**src/rtl/hazard_ctrl_pkg.sv**
```systemverilog
// hazard_ctrl_pkg: shared state encodings, control bundle and defaults for the pipeline sequencer
package hazard_ctrl_pkg;
  localparam int MEM_TIMEOUT_DEF = 16;
  localparam int CNT_W_DEF = 16;
  typedef enum logic [1:0] {
    ST_RUN      = 2'd0,
    ST_LU_STALL = 2'd1,
    ST_MEM_WAIT = 2'd2
  } state_t;
  typedef struct packed {
    logic pc_write;
    logic ifid_write;
    logic ifid_flush;
    logic idex_flush;
    logic exmem_flush;
    logic pipe_hold;
    logic memwb_flush;
  } ctrl_t;
  localparam ctrl_t CTRL_RUN    = 7'b1100000;
  localparam ctrl_t CTRL_HOLD   = 7'b0000011;
  localparam ctrl_t CTRL_SQUASH = 7'b1111100;
  localparam ctrl_t CTRL_STALL  = 7'b0001000;
endpackage

```
**src/rtl/hazard_ctrl_detect.sv**
```systemverilog
// hazard_detect: combinational load-use and taken-branch decode
module hazard_detect (
  input  logic [4:0] ifid_rs,
  input  logic [4:0] ifid_rt,
  input  logic [4:0] idex_rt,
  input  logic       idex_memread,
  input  logic       exmem_branch,
  input  logic       exmem_zero,
  output logic       lu_haz,
  output logic       br_taken
);
  assign br_taken = exmem_branch & exmem_zero;
  assign lu_haz = idex_memread & (idex_rt != 5'd0) & ((idex_rt == ifid_rs) | (idex_rt == ifid_rt));
endmodule

```
**src/rtl/hazard_ctrl.sv**
```systemverilog
// hazard_ctrl: pipeline sequencer for load-use stalls, branch squashes and memory waits
module hazard_ctrl
  import hazard_ctrl_pkg::*;
#(
  parameter int MEM_TIMEOUT = MEM_TIMEOUT_DEF,
  parameter int CNT_W = CNT_W_DEF
) (
  input  logic             clk,
  input  logic             reset,
  input  logic [4:0]       IFID_RS,
  input  logic [4:0]       IFID_RT,
  input  logic [4:0]       IDEX_RT,
  input  logic             IDEX_MemRead,
  input  logic             EXMEM_Branch,
  input  logic             EXMEM_Zero,
  input  logic             mem_req,
  input  logic             mem_ready,
  output logic             PCWrite,
  output logic             IFID_Write,
  output logic             IFID_Flush,
  output logic             IDEX_Flush,
  output logic             EXMEM_Flush,
  output logic             pipe_hold,
  output logic             MEMWB_Flush,
  output logic             mem_err,
  output logic [CNT_W-1:0] stall_count
);
  localparam int WC_W = $clog2(MEM_TIMEOUT + 1);
  state_t state;
  ctrl_t ctrl;
  logic [WC_W-1:0] wait_cnt;
  logic lu_haz, br_taken, mwait, timeout, hold, lu_stall;
  hazard_detect u_detect (
    .ifid_rs(IFID_RS),
    .ifid_rt(IFID_RT),
    .idex_rt(IDEX_RT),
    .idex_memread(IDEX_MemRead),
    .exmem_branch(EXMEM_Branch),
    .exmem_zero(EXMEM_Zero),
    .lu_haz(lu_haz),
    .br_taken(br_taken)
  );
  assign mwait = mem_req & ~mem_ready;
  assign timeout = (state == ST_MEM_WAIT) && mwait && (wait_cnt == WC_W'(MEM_TIMEOUT));
  assign hold = mwait & ~timeout;
  assign lu_stall = lu_haz && (state == ST_RUN) && !mwait && !br_taken;
  // Mealy control decode; a timed-out access releases with plain defaults
  always_comb
    ctrl = !reset ? CTRL_RUN :
           hold ? CTRL_HOLD :
           (br_taken && !timeout) ? CTRL_SQUASH :
           lu_stall ? CTRL_STALL : CTRL_RUN;
  assign {PCWrite, IFID_Write, IFID_Flush, IDEX_Flush, EXMEM_Flush, pipe_hold, MEMWB_Flush} = ctrl;
  // sequencer state, wait timer, sticky error and saturating stall statistic
  always_ff @(posedge clk) begin
    if (!reset) begin
      state <= ST_RUN;
      wait_cnt <= '0;
      mem_err <= 1'b0;
      stall_count <= '0;
    end else begin
      state <= hold ? ST_MEM_WAIT : lu_stall ? ST_LU_STALL : ST_RUN;
      wait_cnt <= !hold ? '0 : (state == ST_MEM_WAIT) ? wait_cnt + WC_W'(1) : WC_W'(1);
      mem_err <= mem_err | timeout;
      if (!ctrl.pc_write && stall_count != '1) stall_count <= stall_count + CNT_W'(1);
    end
  end
endmodule

```
**config.mk**
```make
export PLATFORM = ihp-sg13g2
export DESIGN_NAME = hazard_ctrl
export DESIGN_NICKNAME = d
export VERILOG_FILES = /design/src/rtl/hazard_ctrl_pkg.sv /design/src/rtl/hazard_ctrl_detect.sv /design/src/rtl/hazard_ctrl.sv
export SDC_FILE = /design/constraint.sdc
export NUM_CORES = 1
export LEC_CHECK = 0
export BUFFER_PORTS_ARGS = -buffer_cell sg13g2_buf_2
export CAP_MARGIN = 25
export CORE_UTILIZATION = 48
export DETAILED_ROUTE_END_ITERATION = 8
export PLACE_DENSITY = 0.82
export SYNTH_ARGS = -nofsm -noshare
export SYNTH_HDL_FRONTEND = slang
export SYNTH_SLANG_ARGS = --single-unit
```
**constraint.sdc**
```tcl
create_clock -name clk -period 1.1 [get_ports clk]
set_input_delay 0.11 -clock clk [delete_from_list [all_inputs] [get_ports clk]]
set_output_delay 0.11 -clock clk [all_outputs]
set_load 0.1 [all_outputs]
```
==> results of run 1 <==
[worst register-to-register path, stage delays in order (launching register included)]
cell and delay [ns]:
dfrbpq_1 0.19, nor4_2 0.13, nand4_1 0.13, o21ai_1 0.22
buf_4 0.17, buf_4 0.11, buf_8 0.08, a21oi_1 0.07
nor3_2 0.09
[layout by cell type, fill, tap and decap left out, types with 8 or more instances in the layout]
| cell type | netlist | final |
|---|---|---|
| buf_1 | 5 | 58 |
| buf_2 | 1 | 41 |
| buf_4 | 1 | 8 |
| dfrbpq_1 | 24 | 10 |
| dfrbpq_2 | 0 | 14 |
| inv_1 | 10 | 8 |
| nand2_1 | 14 | 11 |
| nand3_1 | 11 | 11 |
| nor2_1 | 19 | 16 |
| tiehi | 1 | 24 |
| xor2_1 | 13 | 13 |
[area by class of cell]
class | count | share of cell area
clock buffers | 8 | 0.0232
multi-input cells | 121 | 0.328
inverters | 11 | 0.0197
tie cells | 24 | 0.0429
repair buffers | 108 | 0.290
flip-flops and latches | 24 | 0.296
[cells by family (layout without fill, tap and decap cells)]
kind of cell,after synthesis,in the layout
AO/OA/AOI/OAI,20,20
XOR/XNOR,14,14
AND/OR/NAND/NOR,81,81
buffers and inverters,19,127
other,1,24
multiplexers,6,6
flip-flops,24,24
[sequential cells by signal, indices dropped and copies added (netlist names)]
name and flops:
mem_err 1, stall_count 16, state 2, wait_cnt 5
[metrics by stage]
step | hold slack (ns) | setup TNS [ns] | utilization
finish | 0.232 | -3.26 | 0.770
detailed placement | 0.329 | -2.82 | 0.711
floorplan | 0.248 | -3.28 | -
global placement | 0.326 | -2.21 | 0.711
CTS | 0.212 | -2.59 | 0.756
global route | 0.232 | -5.51 | 0.770
[worst max-delay path by stage]
stage / end / depth (start not counted)
finish: IFID_Write / 7
floorplan: stall_count[11]$_SDFFE_PN0P_ / 6
CTS: IFID_Write / 7
global placement: stall_count[11]$_SDFFE_PN0P_ / 8
global route: IFID_Write / 7
detailed placement: stall_count[11]$_SDFFE_PN0P_ / 8
[layer usage]
layer,GRT usage,vias to the layer above
Metal1,-,819
Metal2,0.202,618
Metal3,0.0931,64
Metal4,0,0
Metal5,0,-
[where the power goes]
group / switching, uW / total (uW) / internal [uW]
clock: 189 / 387 / 198
combinational: 127 / 234 / 106
sequential: 2.01 / 1190 / 1190
total: 318 / 1810 / 1490
[timing repair]
item                       CTS  global route
resized for setup            6            11
hold buffers                 0             0
hold endpoints to repair     0             0
setup buffers               13             4
setup endpoints to repair   21            22
pin swaps                   12             6
==> impl_metrics.py, run 1 <==
metrics = {
    "drt": {
        "post-route-drc-count": 0,
        "wirelength_metal2_um": 3390,
        "wl_metal3_um": 2200,
        "vias_per_cell": 5.07,
        "firstDrtPassIters": 4,
        "routed_wl_um": 5900,
        "dr_wl_metal4_um": 310,
        "highest_layer": "Metal4",
        "ant_nets": 0,
        "detail_route.wl_per_cell_um": 19.9,
        "drt_iter0_markers": 98,
        "vias": 1501,
    },
    "layout": {
        "instances_no_fill": 296,
        "fin_area_um2": 4060,
        "layout-drive-gt1-share": 0.304,
        "ff_latch_area_um2": 1200,
        "area_delta_synth_final_pct": 55.7,
        "insertedDiodeCount": 0,
        "design.final.nets": 317,
        "multi_input_area_um2": 1330,
        "n_fill_cell": 234,
    },
    "placement": {
        "place_congestion": 0.521,
        "post-place-ws_ns": -0.197,
        "dp.cells": 275,
        "dpl.hpwl_um": 4560,
        "placed_area_um2": 3750,
        "portBuffers": 45,
    },
    "floorplanning": {
        "dieWidth_um": 109,
        "ios": 46,
        "rows": 19,
        "die_area_um2": 11800,
        "fp.dieH_um": 109,
        "initial_core_util": 0.494,
        "core_region_area_um2": 5270,
        "taps": 0,
    },
    "power": {
        "p_leak_uw": 0.108,
        "ir_worst_vdd_mv": 3.89,
        "powerDensity_nw_per_um2": 446,
        "power.total_uw": 1810,
    },
    "setup_path": {
        "max_stage_delay_ns": 0.22,
        "cp_slowest_cell": "o21ai_1",
        "r2r_slack_ns": -0.22,
        "path_delay_family": "buffers and inverters",
        "r2r-end": "stall_count[13]$_SDFFE_PN0P_",
        "path_cells": "nor4_2 -> nand4_1 -> o21ai_1 -> buf_4 -> buf_8 -> inv_8 -> buf_16",
        "cp_max_fo": 3,
        "rr_worst_depth": 8,
        "endpoint_kind": "primary output",
        "startpoint": "state[0]$_SDFF_PP0_",
        "path_class": "reg -> out",
        "worst-endpoint-required_ns": 0.99,
        "crit_path_start_kind": "register",
        "crit_arrival_ns": 1.22,
        "rr_startpoint": "state[0]$_SDFF_PP0_",
        "critPathBufInv": 4,
    },
    "yosys": {
        "synthFlopType": "dfrbpq_1",
        "ys_ff_latch": 24,
        "yosys.area_share.simple": 0.290,
        "synth_warnings": 1,
        "syn_inst": 165,
        "ys_seq_area_frac": 0.451,
        "yosysTopAreaCellShare": 0.451,
        "yosysMostFrequentCell": "dfrbpq_1",
        "synth_largest_area_cell": "dfrbpq_1",
        "yosys.cell_types.count": 33,
        "yosys-top-cells-area": "dfrbpq_1 (45%), xor2_1 (7.2%), nor2_1 (5.3%)",
        "synth_comb_area_leader": "simple AND/OR/NAND/NOR gates",
        "synth_compound_area_frac": 0.0807,
        "synthXorXnorAreaFrac": 0.0779,
        "synth.area.mux_share": 0.0418,
        "syn_avg_cell_area_um2": 15.8,
        "syn_area_um2": 2610,
        "synth_common_cells": "dfrbpq_1 (24), nor2_1 (19), nand2_1 (14)",
    },
    "clocking": {
        "clock_path_buffers": 2,
        "root_buffer": "buf_4",
        "cts.sinks": 24,
        "cts.clk_slew.worst_paths_ns": 0.05,
        "cts_tree": "done",
        "insertion_delay_ns": 0.19,
        "cts_buffers": 5,
        "cts.htree.levels": 2,
    },
    "global_route": {
        "grt-ovfl-total": 0,
        "grtUsageTotal": 0.0699,
        "grt_max_degree": 9,
        "antenna_found_initial": 0,
        "grt_pass1_wl_um": 9350,
        "grt_pass1_vias": 1494,
    },
    "worst_hold_path": {
        "hp-class": "in -> reg",
        "hold-path-cell-count": 5,
        "min_to": "state[0]$_SDFF_PP0_",
        "min_from": "EXMEM_Branch",
    },
    "run_status": {
        "outcome": "finished with violations",
        "violations": "negative setup slack",
    },
    "sta": {
        "fmax_ghz": 0.753,
        "period_share": 1.21,
        "clock-skew-final_ns": 0.00620,
        "setup_viol": 22,
        "maxSlewHeadroom": 0.908,
        "setup_ws_ns": -0.227,
        "worst_slew_pin_slew_ns": 0.229,
        "rsz0062_at_grt": "true",
        "drv_slew": 0,
        "drv_fanout": 0,
        "hold_viol_final": 0,
        "period_needed_ns": 1.33,
    },
    "job": {
        "maxCapViolations": 0,
    },
}
No activity file was read; power rests on OpenSTA's default activity.
==> inputs of run 2 (changes only) <==
SKIP_LAST_GASP = 1   (was default)
==> impl_metrics.py, run 2 (same netlist as run 1, synthesis figures left out) <==
metrics = {
    "run_status": {
        "outcome": "finished with violations",
        "violations": "negative setup slack",
    },
    "setup_path": {
        "crit_path_start_kind": "register",
        "path_class": "reg -> out",
        "rr_worst_depth": 8,
        "worst-endpoint-required_ns": 0.99,
        "cp_max_fo": 3,
        "crit_arrival_ns": 1.22,
        "endpoint_kind": "primary output",
    },
    "power": {
        "p_int_uw": 1490,
        "clkPwrFrac": 0.215,
        "ir_worst_vdd_mv": 3.95,
        "switching_share": 0.177,
        "power.switching_uw": 321,
        "seq_power_share": 0.656,
        "powerDensity_nw_per_um2": 447,
        "p_leak_uw": 0.109,
        "p_comb_frac": 0.129,
    },
    "floorplanning": {
        "core_region_area_um2": 5270,
        "ios": 46,
        "taps": 0,
        "rows": 19,
        "dieWidth_um": 109,
        "initial_core_util": 0.494,
        "die_area_um2": 11800,
        "fp.dieH_um": 109,
    },
    "sta": {
        "drv_fanout": 0,
        "period_share": 1.21,
        "hold_slack_ns": 0.229,
        "worst_slew_pin_slew_ns": 0.226,
        "rsz0062_at_grt": "true",
        "maxSlewHeadroom": 0.910,
        "setup_viol": 22,
        "fmax_ghz": 0.754,
        "clock-skew-final_ns": 0.00712,
        "period_needed_ns": 1.33,
        "setup_ws_ns": -0.227,
        "finalSetupTns_ns": -3.22,
        "drv_slew": 0,
        "hold_viol_final": 0,
    },
    "clocking": {
        "cts.clk_slew.worst_paths_ns": 0.05,
        "postCtsHoldBufs": 0,
        "clock_path_buffers": 2,
        "root_buffer": "buf_4",
        "cts.htree.levels": 2,
        "cts_tree": "done",
        "insertion_delay_ns": 0.19,
        "cts.sinks": 24,
        "cts_buffers": 5,
    },
    "layout": {
        "final_cell_mix": "buf_1 (59), buf_2 (40), tiehi (24)",
        "design.final.nets": 317,
        "regMostFlops": "stall_count",
        "mostFrequentLayoutCell": "buf_1",
        "area_delta_synth_final_pct": 55.5,
        "largest_reg_flops": 16,
        "layout-drive-gt1-share": 0.297,
        "insertedDiodeCount": 0,
        "instances_no_fill": 296,
        "top_regs": "stall_count x16, wait_cnt x5, state x2",
    },
    "global_route": {
        "grt_max_degree": 9,
        "antenna_found_initial": 0,
        "grt_use_metal3": 0.0931,
        "grt_pass1_vias": 1494,
        "grt-ovfl-total": 0,
        "grt_pass1_wl_um": 9350,
        "grt_use_metal2": 0.202,
        "top_usage_layer": "Metal2",
        "grtUsageTotal": 0.0699,
        "use_metal4": 0,
    },
    "drt": {
        "ant_nets": 0,
        "drt_iter0_markers": 111,
        "vias": 1494,
        "firstDrtPassIters": 4,
        "vias_per_cell": 5.05,
        "post-route-drc-count": 0,
        "detail_route.wl_per_cell_um": 19.9,
        "routed_wl_um": 5900,
    },
    "placement": {
        "dpl.hpwl_um": 4560,
        "portBuffers": 45,
        "dp.cells": 275,
        "place_congestion": 0.521,
    },
    "worst_hold_path": {
        "hp-class": "in -> reg",
        "hold-path-cell-count": 5,
    },
    "job": {
        "maxCapViolations": 0,
    },
}
[run 2: changes by cell type in the layout (fill, tap and decap cells not counted)]
cell,delta
nor2_2,-1
buf_2,-1
buf_1,+1
nor2_1,+1
[run 2: cell type report]
class | count | area [um2]
fill | 235 | 1220
tie | 24 | 174
multi-input combinational | 121 | 1330
sequential | 24 | 1200
inverter | 11 | 79.8
timing repair buffer | 108 | 1180
clock buffer | 8 | 94.3
[run 2: worst paths after layout]
path / start / end / slack [ns]
max: state[0]$_SDFF_PP0_ / IFID_Write / -0.23
min: EXMEM_Branch / state[0]$_SDFF_PP0_ / 0.23
max reg2reg: state[0]$_SDFF_PP0_ / stall_count[13]$_SDFFE_PN0P_ / -0.22
min reg2reg: mem_err$_SDFF_PN0_ / mem_err$_SDFF_PN0_ / 0.34
[run 2: per-layer routing]
| metal | routed length, um | share of wire |
|---|---|---|
| Metal3 | 2190 | 0.37 |
| Metal4 | 212 | 0.036 |
| Metal5 | 14 | 0.0024 |
| Metal2 | 3480 | 0.59 |
[run 2: timing repair]
action	4_1_cts	5_1_grt
endpoints found under the setup margin	21	22
pin swaps	12	6
endpoints found under the hold margin	0	0
setup buffers	13	4
gates resized for setup	6	9
gates cloned	0	0
[run 2: power groups by stage]
stage	Sequential, uW	Clock [uW]	Combinational [uW]
after CTS	1190	393	222
after floorplan	1220	0	114
final	1190	390	234
after detailed placement	1200	0	212
after global placement	1200	0	207
after global routing	1190	438	248
[run 2: worst max-delay path: stages (launching register included)]
cell and delay, ns:
dfrbpq_1 0.19, nor4_2 0.13, nand4_1 0.13, o21ai_1 0.21, buf_4 0.16, buf_8 0.08
inv_8 0.03, buf_16 0.08
[run 2: stage by stage]
stage	utilization	worst slack (ns)	cell area, um2	total power, uW
3_3_place_gp	0.711	-0.155	3750	1410
5_1_grt	0.769	-0.313	4060	1870
3_5_place_dp	0.711	-0.197	3750	1420
4_1_cts	0.756	-0.203	3990	1800
2_1_floorplan	-	-0.285	2890	1330
6_report	0.769	-0.227	4060	1810
